$ cat config.mk
export PLATFORM = ihp-sg13g2
export DESIGN_NAME = range_unwrapper_flat
export DESIGN_NICKNAME = d
export VERILOG_FILES = /design/src/rtl/range_unwrapper_if.sv /design/src/rtl/range_unwrapper.sv /design/src/flat_wrapper.sv
export SDC_FILE = /design/constraint.sdc
export NUM_CORES = 1
export LEC_CHECK = 0
export BUFFER_PORTS_ARGS = -buffer_cell sg13g2_buf_4
export CORE_MARGIN = 20
export CORE_UTILIZATION = 62
export DETAILED_ROUTE_END_ITERATION = 8
export HOLD_SLACK_MARGIN = 0.05
export PLACE_DENSITY = 0.83
export SLEW_MARGIN = 5
export SYNTH_ARGS = -nofsm -noshare
export SYNTH_HDL_FRONTEND = slang
export SYNTH_SLANG_ARGS = --single-unit
$ cat constraint.sdc
create_clock -name clk -period 3.75 [get_ports clk]
set_input_delay 1.125 -clock clk [delete_from_list [all_inputs] [get_ports clk]]
set_output_delay 1.125 -clock clk [all_outputs]
set_load 0.05 [all_outputs]
$ cat src/rtl/range_unwrapper_if.sv
// Stream interface for range_unwrapper.
// Purpose : carries the wrapped-sample input handshake, the unwrapped-result
//           output handshake, the synchronous clear and the status flags.
// Signals : clr       - synchronous clear back to the no-history state
//           in_valid  - input sample valid
//           in_ready  - block can accept a sample this cycle
//           in_val    - wrapped sample, legal range 0..MOD-1
//           out_valid - out_val holds a result
//           out_ready - consumer accepts out_val
//           out_val   - signed unwrapped value
//           err       - one-cycle pulse after an illegal sample is consumed
//           sat       - sticky accumulator-clamped flag
//           wrap_cnt  - count of +/-MOD corrections (0 when stats are not built)
// Modports: master drives the stimulus side, slave is the unwrapper.
interface range_unwrapper_if #(
    parameter int unsigned DW_IN  = 7,
    parameter int unsigned DW_OUT = 10
);
    logic              clr;
    logic              in_valid;
    logic              in_ready;
    logic [DW_IN-1:0]  in_val;
    logic              out_valid;
    logic              out_ready;
    logic [DW_OUT-1:0] out_val;
    logic              err;
    logic              sat;
    logic [7:0]        wrap_cnt;

    modport master (
        output clr, in_valid, in_val, out_ready,
        input  in_ready, out_valid, out_val, err, sat, wrap_cnt
    );

    modport slave (
        input  clr, in_valid, in_val, out_ready,
        output in_ready, out_valid, out_val, err, sat, wrap_cnt
    );
endinterface

$ cat src/rtl/range_unwrapper.sv
// range_unwrapper: recovers a continuous signed value from a stream of
// modulo-MOD wrapped samples. Each step takes the shortest-path difference to
// the previous sample (|delta| > WRAP_TH is corrected by +/-MOD) and adds it to
// a running accumulator that clamps to the signed DW_OUT-bit range.
// Ports : clk   - system clock, rising edge
//         rst_n - asynchronous active-low reset
//         bus   - range_unwrapper_if slave (handshakes, clear, status flags)
// Build option: define RANGE_UNWRAP_STATS_EN to build the saturating 8-bit
// wrap-correction counter on bus.wrap_cnt; otherwise wrap_cnt is tied to 0.
module range_unwrapper #(
    parameter int unsigned MOD     = 100,
    parameter int unsigned WRAP_TH = 50,
    parameter int unsigned DW_IN   = 7,
    parameter int unsigned DW_OUT  = 10
) (
    input logic               clk,
    input logic               rst_n,
    range_unwrapper_if.slave  bus
);
    localparam logic        [DW_IN:0]  L_MOD_U = (DW_IN + 1)'(MOD);
    localparam logic signed [DW_IN:0]  L_MOD   = (DW_IN + 1)'(MOD);
    localparam logic signed [DW_IN:0]  L_TH    = (DW_IN + 1)'(WRAP_TH);
    localparam logic signed [DW_OUT:0] L_MAX   = (DW_OUT + 1)'((2 ** (DW_OUT - 1)) - 1);
    localparam logic signed [DW_OUT:0] L_MIN   = -(DW_OUT + 1)'(2 ** (DW_OUT - 1));

    typedef enum logic {ST_EMPTY, ST_TRACK} state_t;

    state_t                    r_state,     w_state_nxt;
    logic signed [DW_OUT-1:0]  r_acc,       w_acc_nxt;
    logic        [DW_IN-1:0]   r_prev,      w_prev_nxt;
    logic                      r_out_valid, w_out_valid_nxt;
    logic                      r_err,       w_err_nxt;
    logic                      r_sat,       w_sat_nxt;

    logic                      w_in_ready;
    logic                      w_accept;
    logic                      w_legal;
    logic                      w_wrap_hi;
    logic                      w_wrap_lo;
    logic                      w_track_upd;
    logic signed [DW_IN:0]     w_delta_raw;
    logic signed [DW_IN:0]     w_delta;
    logic signed [DW_OUT:0]    w_sum;
    logic signed [DW_OUT-1:0]  w_acc_clamped;
    logic                      w_clip;

    assign w_in_ready = !bus.clr && (!r_out_valid || bus.out_ready);
    assign w_accept   = bus.in_valid && w_in_ready;
    assign w_legal    = {1'b0, bus.in_val} < L_MOD_U;

    // Both operands are < MOD, so the raw difference fits in DW_IN+1 signed bits.
    assign w_delta_raw = $signed({1'b0, bus.in_val}) - $signed({1'b0, r_prev});
    assign w_wrap_hi   = w_delta_raw > L_TH;
    assign w_wrap_lo   = w_delta_raw < -L_TH;
    assign w_delta     = w_wrap_hi ? (w_delta_raw - L_MOD) :
                         w_wrap_lo ? (w_delta_raw + L_MOD) : w_delta_raw;

    // One extra bit of headroom so the clamp sees the true sum.
    assign w_sum = (DW_OUT + 1)'(r_acc) + (DW_OUT + 1)'(w_delta);

    always_comb begin
        w_clip        = 1'b0;
        w_acc_clamped = DW_OUT'(w_sum);
        if (w_sum > L_MAX) begin
            w_clip        = 1'b1;
            w_acc_clamped = DW_OUT'(L_MAX);
        end else if (w_sum < L_MIN) begin
            w_clip        = 1'b1;
            w_acc_clamped = DW_OUT'(L_MIN);
        end
    end

    always_comb begin
        w_state_nxt     = r_state;
        w_acc_nxt       = r_acc;
        w_prev_nxt      = r_prev;
        w_out_valid_nxt = r_out_valid;
        w_sat_nxt       = r_sat;
        w_err_nxt       = 1'b0;
        w_track_upd     = 1'b0;

        if (r_out_valid && bus.out_ready) begin
            w_out_valid_nxt = 1'b0;
        end

        if (bus.clr) begin
            // Clear wins over everything, including a pending result.
            w_state_nxt     = ST_EMPTY;
            w_acc_nxt       = '0;
            w_prev_nxt      = '0;
            w_out_valid_nxt = 1'b0;
            w_sat_nxt       = 1'b0;
        end else if (w_accept) begin
            if (!w_legal) begin
                // Illegal samples are swallowed: flag only, no history change.
                w_err_nxt = 1'b1;
            end else begin
                w_prev_nxt      = bus.in_val;
                w_out_valid_nxt = 1'b1;
                unique case (r_state)
                    ST_EMPTY: begin
                        w_acc_nxt   = DW_OUT'(bus.in_val);
                        w_state_nxt = ST_TRACK;
                    end
                    ST_TRACK: begin
                        w_track_upd = 1'b1;
                        w_acc_nxt   = w_acc_clamped;
                        if (w_clip) begin
                            w_sat_nxt = 1'b1;
                        end
                    end
                endcase
            end
        end
    end

    always_ff @(posedge clk or negedge rst_n) begin
        if (!rst_n) begin
            r_state     <= ST_EMPTY;
            r_acc       <= '0;
            r_prev      <= '0;
            r_out_valid <= 1'b0;
            r_err       <= 1'b0;
            r_sat       <= 1'b0;
        end else begin
            r_state     <= w_state_nxt;
            r_acc       <= w_acc_nxt;
            r_prev      <= w_prev_nxt;
            r_out_valid <= w_out_valid_nxt;
            r_err       <= w_err_nxt;
            r_sat       <= w_sat_nxt;
        end
    end

`ifdef RANGE_UNWRAP_STATS_EN
    logic [7:0] r_wrap_cnt;
    logic       w_wrapped;

    assign w_wrapped = w_wrap_hi || w_wrap_lo;

    always_ff @(posedge clk or negedge rst_n) begin
        if (!rst_n) begin
            r_wrap_cnt <= '0;
        end else if (bus.clr) begin
            r_wrap_cnt <= '0;
        end else if (w_track_upd && w_wrapped && (r_wrap_cnt != 8'hFF)) begin
            r_wrap_cnt <= r_wrap_cnt + 8'd1;
        end
    end

    assign bus.wrap_cnt = r_wrap_cnt;
`else
    assign bus.wrap_cnt = '0;
`endif

    // The accumulator only moves on an accepted sample, which needs the
    // current result to be consumed first, so it doubles as the held output.
    assign bus.in_ready  = w_in_ready;
    assign bus.out_valid = r_out_valid;
    assign bus.out_val   = r_acc;
    assign bus.err       = r_err;
    assign bus.sat       = r_sat;
endmodule

$ cat src/flat_wrapper.sv
// flat-port wrapper written by rule: the top's interface ports become plain ports
module range_unwrapper_flat 
#(
    parameter int unsigned MOD     = 100,
    parameter int unsigned WRAP_TH = 50,
    parameter int unsigned DW_IN   = 7,
    parameter int unsigned DW_OUT  = 10
)
  (clk, rst_n, bus_clr, bus_in_valid, bus_in_val, bus_out_ready, bus_in_ready, bus_out_valid, bus_out_val, bus_err, bus_sat, bus_wrap_cnt);
  range_unwrapper_if #(.DW_IN(DW_IN), .DW_OUT(DW_OUT)) bus_i ();
  input logic clk;
  input logic rst_n;
  input wire logic [$bits(bus_i.clr)-1:0] bus_clr;
  input wire logic [$bits(bus_i.in_valid)-1:0] bus_in_valid;
  input wire logic [$bits(bus_i.in_val)-1:0] bus_in_val;
  input wire logic [$bits(bus_i.out_ready)-1:0] bus_out_ready;
  output wire logic [$bits(bus_i.in_ready)-1:0] bus_in_ready;
  output wire logic [$bits(bus_i.out_valid)-1:0] bus_out_valid;
  output wire logic [$bits(bus_i.out_val)-1:0] bus_out_val;
  output wire logic [$bits(bus_i.err)-1:0] bus_err;
  output wire logic [$bits(bus_i.sat)-1:0] bus_sat;
  output wire logic [$bits(bus_i.wrap_cnt)-1:0] bus_wrap_cnt;
  assign bus_i.clr = bus_clr;
  assign bus_i.in_valid = bus_in_valid;
  assign bus_i.in_val = bus_in_val;
  assign bus_i.out_ready = bus_out_ready;
  assign bus_in_ready = bus_i.in_ready;
  assign bus_out_valid = bus_i.out_valid;
  assign bus_out_val = bus_i.out_val;
  assign bus_err = bus_i.err;
  assign bus_sat = bus_i.sat;
  assign bus_wrap_cnt = bus_i.wrap_cnt;
  range_unwrapper #(.MOD(MOD), .WRAP_TH(WRAP_TH), .DW_IN(DW_IN), .DW_OUT(DW_OUT)) u_core (.clk(clk), .rst_n(rst_n), .bus(bus_i));
endmodule
==> results_dict.tcl, run 1 <==
set metrics [dict create \
    status "finished clean" \
    clk_pin_slew_ns 0.04 \
    via_count 3571 \
    numPortBuffers 25 \
    overflow 0 \
    yosys-top-cells-area "dfrbpq_1 18%, o21ai_1 8.2%, buf_8 6.7%, nor2_1 5.8%, a21oi_1 5.3%" \
    fin_cells 520 \
    clockBufferDepth 2 \
    die_h_um 135 \
    p_leak_nw 197 \
    final_layout_size_suffix_gt1_frac 0.138 \
    ff_latch_area_um2 1030 \
    slew_violations 0 \
    pwr-share-seq 0.420 \
    tap-cell-count 0 \
    startpoint_type "primary input" \
    fmax_mhz 275 \
    timing.final.crit_period_ns 3.64 \
    required_ns 3.83 \
    grt_pass1_wl_um 19600 \
    hold_path.class "reg -> reg" \
    die_x_um 135 \
    ir_drop_mv 1.78 \
    ys_ff_latch 21 \
    cts_sinks 21 \
    synth_cell_type_count 40 \
    dpl.cell_count 495 \
    ant_nets 0 \
    grt_pass1_vias 3307 \
    p_sw_frac 0.362 \
    clock-skew-final_ns 0.00411 \
    powerDensity_nw_per_um2 139 \
    insertedDiodeCount 0 \
    worstMarginPinSlew_ns 0.327 \
    yosys.area.top_type_share 0.183 \
    ys_warn_count 1 \
    die_area_um2 18300 \
    total_power_uw 826 \
    syn_to_final_growth_pct 5.73 \
    multi_input_area_um2 3710 \
    core_um2 8620 \
    htree_levels 2 \
    fill_cells 454 \
    holdBufCountCts 0 \
    avgViaCountPerCell 6.87 \
    gp_congestion 0.512 \
    drtIter0Drc 298 \
    end_kind "flop" \
    finalWirelength_um 12600 \
    yosysTopAreaCell "dfrbpq_1" \
    p_comb_frac 0.451 \
    p_clk_frac 0.129 \
    final_cell_mix "62 x buf_1, 51 x o21ai_1, 44 x nor2_1, 38 x nand2_1, 32 x a21oi_1" \
    cp_data_arrival_time_ns 3.72 \
    boundaryPins 34 \
    p_int_uw 526 \
    initial_core_util 0.653 \
    dp_hpwl_um 9890 \
    max_cap_violations 0 \
    setup_viol 0 \
    worstSetupPathType "in -> reg" \
    clk_latency_ns 0.19 \
    avgSynthCellArea_um2 12.4 \
    cts-root-buf "buf_4" \
    rows 24 \
    drt_pass1_iterations 5 \
    cp_max_fo 6 \
    ys_seq_area_frac 0.183 \
    min_period_over_period 0.971 \
    finalHoldViolCount 0 \
    cts_buffers 5 \
    p_switching_uw 299 \
    fanout_violations 0 \
    cts_tree "built" \
    drc_errors 0 \
    grt_use_total 0.0917 \
    slew_headroom 0.870 \
    antenna_found_initial 0 \
    final_common_cell "buf_1" \
    wl_per_cell_um 24.2 \
    netlist_instances 454 \
    synth_area_um2 5630 \
    finalNetCount 531 \
    grt_max_degree 9 \
]
metal layers:
metal   vias up  GRT usage  routed length (um)
Metal4        4   0.000785                 843
Metal5        -   0.000602                  28
Metal2     1676      0.224                5990
Metal1     1713          -                   -
Metal3      178      0.150                5730
logic make-up after synthesis:
| kind of cell | after synthesis | synth area share |
|---|---|---|
| flip-flops | 21 | 0.183 |
| other | 1 | 0.00129 |
| AO/OA/AOI/OAI | 131 | 0.246 |
| XOR/XNOR | 24 | 0.0618 |
| buffers and inverters | 71 | 0.165 |
| multiplexers | 3 | 0.00966 |
| AND/OR/NAND/NOR | 203 | 0.334 |
Yosys cell counts (all sizes together):
| library cell | count |
|---|---|
| a21oi | 36 |
| tielo | 1 |
| and2 | 9 |
| a22oi | 8 |
| nor4 | 8 |
| buf | 46 |
| or3 | 4 |
| o21ai | 51 |
| nand4 | 6 |
| xnor2 | 18 |
| and3 | 2 |
| nor2b | 15 |
| or4 | 5 |
| nor2 | 50 |
| dfrbpq | 21 |
| a21o | 16 |
| nand3b | 6 |
| nor3 | 24 |
| nand3 | 13 |
| inv | 25 |
| mux2 | 3 |
| nand2b | 13 |
| xor2 | 6 |
| and4 | 3 |
| a221oi | 20 |
| or2 | 5 |
| nand2 | 40 |
state kept, by name, summed over array words and instances, names as in the netlist:
| register | count |
|---|---|
| u_core.bus.out_val | 10 |
| u_core.r_prev | 7 |
| u_core.bus.err | 1 |
| u_core.bus.out_valid | 1 |
| u_core.bus.sat | 1 |
| u_core.r_state | 1 |
area by class of cell:
type                       instances  area share
inverter                          25      0.0235
timing repair buffer              97       0.156
multi-input combinational        361       0.624
clock buffer                       5      0.0122
tie                                8     0.00975
sequential                        21       0.173
clock inverter                     3     0.00274
through the flow:
step / worst slack [ns] / setup TNS (ns) / util / hold WS, ns / area (um^2)
after floorplan: 0.237 / 0 / - / 0.313 / 5680
after global placement: -0.0233 / -0.0333 / 0.659 / 0.285 / 5680
after detailed placement: -0.0845 / -0.318 / 0.659 / 0.294 / 5680
after CTS: 0.107 / 0 / 0.669 / 0.306 / 5770
after global routing: -0.0461 / -0.143 / 0.691 / 0.321 / 5960
final: 0.109 / 0 / 0.691 / 0.303 / 5960
critical path, stage by stage:
cell      delay, ns
buf_4          0.08
buf_1          0.13
xnor2_1        0.16
and2_1         0.13
a21o_1         0.18
nand3_1        0.22
o21ai_1        0.13
a221oi_1       0.18
buf_1          0.11
nand4_1        0.07
a21oi_2        0.08
nor4_2         0.21
a21oi_2        0.11
a221oi_1       0.22
or3_2          0.22
o21ai_1        0.08
a221oi_1       0.15
a21o_1         0.14
worst paths after layout:
check | to | cells after the start | from | slack, ns
hold / removal | u_core.bus.sat | 2 | u_core.bus.sat | 0.30
min in group asynchronous | u_core.bus.out_val[5] | 1 | rst_n | 1.15
hold reg to reg | u_core.bus.sat | 2 | u_core.bus.sat | 0.30
setup reg to reg | u_core.bus.out_val[7] | 18 | u_core.r_prev[0] | 0.74
max in group asynchronous | u_core.r_prev[3] | 2 | rst_n | 2.29
setup / recovery | u_core.bus.out_val[7] | 18 | bus_in_val[2] | 0.11
power groups by stage:
stage	Combinational, mW	Clock [mW]	Sequential, mW
floorplan	0.283	0	0.358
global placement	0.343	0	0.349
detailed placement	0.349	0	0.351
CTS	0.351	0.109	0.347
global route	0.402	0.119	0.349
finish	0.372	0.107	0.347
what timing repair did:
| action | in CTS | in global routing |
|---|---|---|
| setup buffers | 0 | 17 |
| endpoints found under the setup margin | 0 | 11 |
| resized for setup | 0 | 11 |
(Power assumes the default switching activity.)
==> inputs of run 2 (changes only) <==
--- a/config.mk
+++ b/config.mk
@@ -7,10 +7,10 @@
 export LEC_CHECK = 0
 export BUFFER_PORTS_ARGS = -buffer_cell sg13g2_buf_4
 export CORE_MARGIN = 20
-export CORE_UTILIZATION = 62
+export CORE_UTILIZATION = 52
 export DETAILED_ROUTE_END_ITERATION = 8
 export HOLD_SLACK_MARGIN = 0.05
-export PLACE_DENSITY = 0.83
+export PLACE_DENSITY = 0.71
 export SLEW_MARGIN = 5
 export SYNTH_ARGS = -nofsm -noshare
 export SYNTH_HDL_FRONTEND = slang
==> results_dict.tcl, run 2 (synthesis gave the netlist of run 1 again) <==
set metrics [dict create \
    status "finished clean" \
    rrSetupSlack_ns 0.80 \
    core_um2 10200 \
    final_common_cell "buf_1" \
    dp_hpwl_um 10100 \
    insertedDiodeCount 0 \
    wl_metal3_um 5830 \
    cts-root-buf "buf_4" \
    die_x_um 144 \
    crit_slowest_cell "a221oi_1" \
    required_ns 3.83 \
    final_cell_mix "62 x buf_1, 51 x o21ai_1, 45 x nor2_1, 38 x nand2_1, 31 x a21oi_1" \
    antenna_found_initial 0 \
    die_h_um 144 \
    startpoint_type "primary input" \
    grt_pass1_wl_um 20600 \
    boundaryPins 34 \
    drc_errors 0 \
    timing.final.crit_period_ns 3.62 \
    initial_core_util 0.553 \
    ant_nets 0 \
    clk_latency_ns 0.19 \
    cp_max_fo 5 \
    setup_ws_ns 0.134 \
    total_power_uw 831 \
    worst_r2r_startpoint "u_core.r_prev[0]" \
    ir_drop_mv 3.01 \
    hold_path.class "reg -> reg" \
    die_area_um2 20800 \
    cp_data_arrival_time_ns 3.69 \
    drtIter0Drc 331 \
    htree_levels 2 \
    overflow 0 \
    holdBufCountCts 0 \
    via_count 3522 \
    clock-skew-final_ns 0.00662 \
    finalWirelength_um 12700 \
    tap-cell-count 0 \
    holdPathStages 2 \
    cp_num_buf_inv 6 \
    wl_metal2_um 6120 \
    slew_headroom 0.860 \
    min_period_over_period 0.964 \
    fmax_mhz 277 \
    routed-wl-metal4_um 766 \
    rows 26 \
    worstHoldEndpoint "u_core.bus.sat" \
    final_layout_size_suffix_gt1_frac 0.138 \
    dpl-instance-area_um2 5760 \
    fanout_violations 0 \
    grt_use_total 0.0818 \
    setup-tns-final_ns 0 \
    cp_cell_sequence "buf_4 > nand3b_1 > nor3_1 > a221oi_1 > buf_2 > a221oi_1 > buf_2 > a21oi_1 > o21ai_1 > nand4_1 > buf_2 > buf_2 > mux2_1 > nand3_1 > a21oi_2 > buf_1 > a21oi_1 > nor2_1 > xor2_1 > mux2_1 > a21o_1" \
    gp_congestion 0.515 \
    wl_per_cell_um 24.4 \
    largest_register_ffs 10 \
    finalHoldViolCount 0 \
    cts_tree "built" \
    p_leak_nw 287 \
    grt_pass1_vias 3381 \
    slew_violations 0 \
    multi_input_area_um2 3690 \
    avgViaCountPerCell 6.73 \
    path_common_cell "buf_2" \
    r2r_cells 20 \
    ff_latch_area_um2 1030 \
    path_delay_family "compound AO/OA/AOI/OAI gates" \
    slowest_delay_ns 0.20 \
    drt_pass1_iterations 5 \
    syn_to_final_growth_pct 5.89 \
    worstMarginPinSlew_ns 0.352 \
    end_kind "flop" \
    holdWs_ns 0.305 \
    numPortBuffers 25 \
    max_cap_violations 0 \
    finalNetCount 534 \
    worstSetupPathType "in -> reg" \
    reg2reg_to "u_core.bus.out_val[4]" \
    min-delay-start "u_core.bus.sat" \
    dp_slack_ns -0.0786 \
    cts_buffers 5 \
    cts_sinks 21 \
    clk_pin_slew_ns 0.05 \
    grt_max_degree 9 \
    fill_cells 610 \
    powerDensity_nw_per_um2 139 \
    setup_viol 0 \
    clockBufferDepth 2 \
    final_cell_area_um2 5970 \
]
==> run 2: cell count changes in the layout (fill, tap and decap cells not counted) <==
cell,change
a21oi_2,+1
nor2_2,-1
nor4_2,-1
a21oi_1,-1
nor4_1,+1
nor3_2,-2
nor2_1,+1
nor3_1,+2
buf_4,+1
buf_2,+2
==> run 2: layout make-up <==
type,instances,share of cell area
tie,8,0.00973
multi-input combinational,361,0.619
timing repair buffer,100,0.161
inverter,25,0.0234
sequential,21,0.172
clock inverter,3,0.00274
clock buffer,5,0.0122
==> run 2: metrics by stage <==
step	utilization	std cells
after floorplan	-	461
after CTS	0.574	512
after global placement	0.565	504
final	0.585	523
after global routing	0.585	523
after detailed placement	0.565	504
==> run 2: power by group <==
group	switching (mW)	total (mW)	internal, mW
combinational	0.224	0.378	0.154
clock	0.0544	0.106	0.0516
sequential	0.0216	0.347	0.326
total	0.300	0.831	0.531
==> run 2: per-layer routing <==
| layer | part of all wire | track usage | vias up |
|---|---|---|---|
| Metal2 | 0.48 | 0.204 | 1636 |
| Metal5 | 0.0022 | 0 | - |
| Metal4 | 0.060 | 0 | 5 |
| Metal3 | 0.46 | 0.132 | 161 |
| Metal1 | - | - | 1720 |
==> run 2: tightest hold or removal path: stages, from the launching register on <==
cell and delay (ns):
dfrbpq_1 0.19, inv_1 0.03, a21oi_1 0.05
==> run 2: how the worst max path moves through the flow <==
stage / startpoint / cells after the start / slack, ns / end
floorplan: bus_in_val[0] / 19 / 0.24 / u_core.bus.out_val[2]
global placement: bus_in_val[0] / 17 / -0.05 / u_core.bus.out_val[6]
detailed placement: bus_in_val[0] / 17 / -0.08 / u_core.bus.out_val[6]
CTS: bus_in_val[2] / 19 / 0.11 / u_core.bus.out_val[6]
global route: bus_in_val[0] / 22 / -0.03 / u_core.bus.out_val[1]
finish: bus_in_val[0] / 21 / 0.13 / u_core.bus.out_val[5]
==> run 2: timing repair <==
action	CTS	global route
setup buffers	0	11
endpoints found under the setup margin	0	11
gates resized for setup	0	11
==> inputs of run 3 (changes only) <==
==> constraint.sdc (replaced) <==
create_clock -name clk -period 4.6 [get_ports clk]
set_input_delay 1.38 -clock clk [delete_from_list [all_inputs] [get_ports clk]]
set_output_delay 1.38 -clock clk [all_outputs]
set_load 0.05 [all_outputs]
==> results_dict.tcl, run 3 (synthesis gave the netlist of run 1 again) <==
set metrics [dict create \
    status "finished clean" \
    startpoint_type "primary input" \
    clockBufferDepth 2 \
    syn_to_final_growth_pct -1.61 \
    clock-skew-final_ns 0.00550 \
    finalHoldViolCount 0 \
    clk_pin_slew_ns 0.04 \
    cts_tree "built" \
    holdWs_ns 0.300 \
    ir_drop_mv 1.53 \
    slew_violations 0 \
    rsz0062_at_grt "no" \
    tap-cell-count 0 \
    cts_sinks 21 \
    multi_input_area_um2 3670 \
    cts_buffers 5 \
    grt_pass1_vias 3230 \
    finalWirelength_um 12000 \
    avgViaCountPerCell 6.93 \
    fmax_mhz 238 \
    dp_hpwl_um 9760 \
    grt_most_used_layer "Metal2" \
    rows 26 \
    overflow 0 \
    worstSetupPathType "in -> reg" \
    worstMarginPinSlew_ns 0.410 \
    via_count 3291 \
    grt_pass1_wl_um 19600 \
    cp_data_arrival_time_ns 4.29 \
    fanout_violations 0 \
    cts_resized 0 \
    clk_latency_ns 0.19 \
    cp_max_fo 8 \
    cts-root-buf "buf_4" \
    p_leak_nw 312 \
    grt_util_metal4 0 \
    antenna_found_initial 0 \
    drc_errors 0 \
    grt_use_total 0.0788 \
    ff_latch_area_um2 1030 \
    total_power_uw 649 \
    min_period_over_period 0.914 \
    insertedDiodeCount 0 \
    hold_path.class "reg -> reg" \
    core_um2 10200 \
    timing.final.crit_period_ns 4.20 \
    initial_core_util 0.553 \
    fill_cells 614 \
    final_cell_mix "51 x o21ai_1, 45 x nor2_1, 39 x nand2_1, 33 x a21oi_1, 30 x buf_4" \
    holdBufCountCts 0 \
    postCtsSetupBuffers 0 \
    slew_headroom 0.836 \
    grt_use_metal3 0.126 \
    drt_pass1_iterations 4 \
    die_h_um 144 \
    htree_levels 2 \
    final_layout_size_suffix_gt1_frac 0.116 \
    setup-tns-final_ns 0 \
    final_common_cell "o21ai_1" \
    numPortBuffers 25 \
    ant_nets 0 \
    required_ns 4.68 \
    end_kind "flop" \
    largest_register_ffs 10 \
    grt_max_degree 9 \
    boundaryPins 34 \
    gp_congestion 0.516 \
    die_area_um2 20800 \
    grt_use_metal2 0.198 \
    drtIter0Drc 311 \
    wl_per_cell_um 25.2 \
    max_cap_violations 0 \
    finalNetCount 486 \
    powerDensity_nw_per_um2 117 \
    die_x_um 144 \
    setup_viol 0 \
]
## run 3: worst paths after layout
check                                      start                     to  slack [ns]  depth (start not counted)
worst max-delay path               bus_in_val[2]  u_core.bus.out_val[1]        0.40                         17
max in group asynchronous                  rst_n  u_core.bus.out_val[4]        2.91                          2
worst min-delay path              u_core.bus.sat         u_core.bus.sat        0.30                          2
min in group asynchronous                  rst_n  u_core.bus.out_val[0]        1.40                          1
worst min register to register    u_core.bus.sat         u_core.bus.sat        0.30                          2
worst max register to register  u_core.r_prev[0]  u_core.bus.out_val[1]        1.30                         15
## run 3: critical path, stage by stage
cell and delay (ns):
buf_4 0.08, buf_1 0.14, xnor2_1 0.20, and2_1 0.13
a21o_1 0.18, a22oi_1 0.14, nor3_1 0.34, nand2_1 0.20
nand4_1 0.11, a21oi_2 0.08, nor4_2 0.23, a21oi_2 0.14
a221oi_1 0.22, nor3_2 0.15, nor4_2 0.29, o21ai_1 0.15
a21o_1 0.13
## run 3: report_power, final
group	total (mW)	switching, mW	internal (mW)
registers	0.283	0.0174	0.266
logic	0.280	0.173	0.107
clock network	0.0859	0.0436	0.0420
total	0.649	0.234	0.415
## run 3: metal layers
metal   vias up  wire [um]
Metal2     1533       5790
Metal3      125       5560
Metal5        -          0
Metal1     1633          -
Metal4        0        630
## run 3: final cells by class
type                       count  area share
tie                            8      0.0105
multi-input combinational    361       0.662
timing repair buffer          52       0.101
clock buffer                   5      0.0131
sequential                    21       0.186
inverter                      25      0.0252
clock inverter                 3     0.00295
## run 3: through the flow
stage          cell area, um^2  instances  utilization  setup WS, ns
3_3_place_gp              5450        467        0.535         0.336
4_1_cts                   5540        475        0.544         0.429
3_5_place_dp              5450        467        0.535         0.253
6_report                  5540        475        0.544         0.396
5_1_grt                   5540        475        0.544         0.162
2_1_floorplan             5680        461            -         0.832
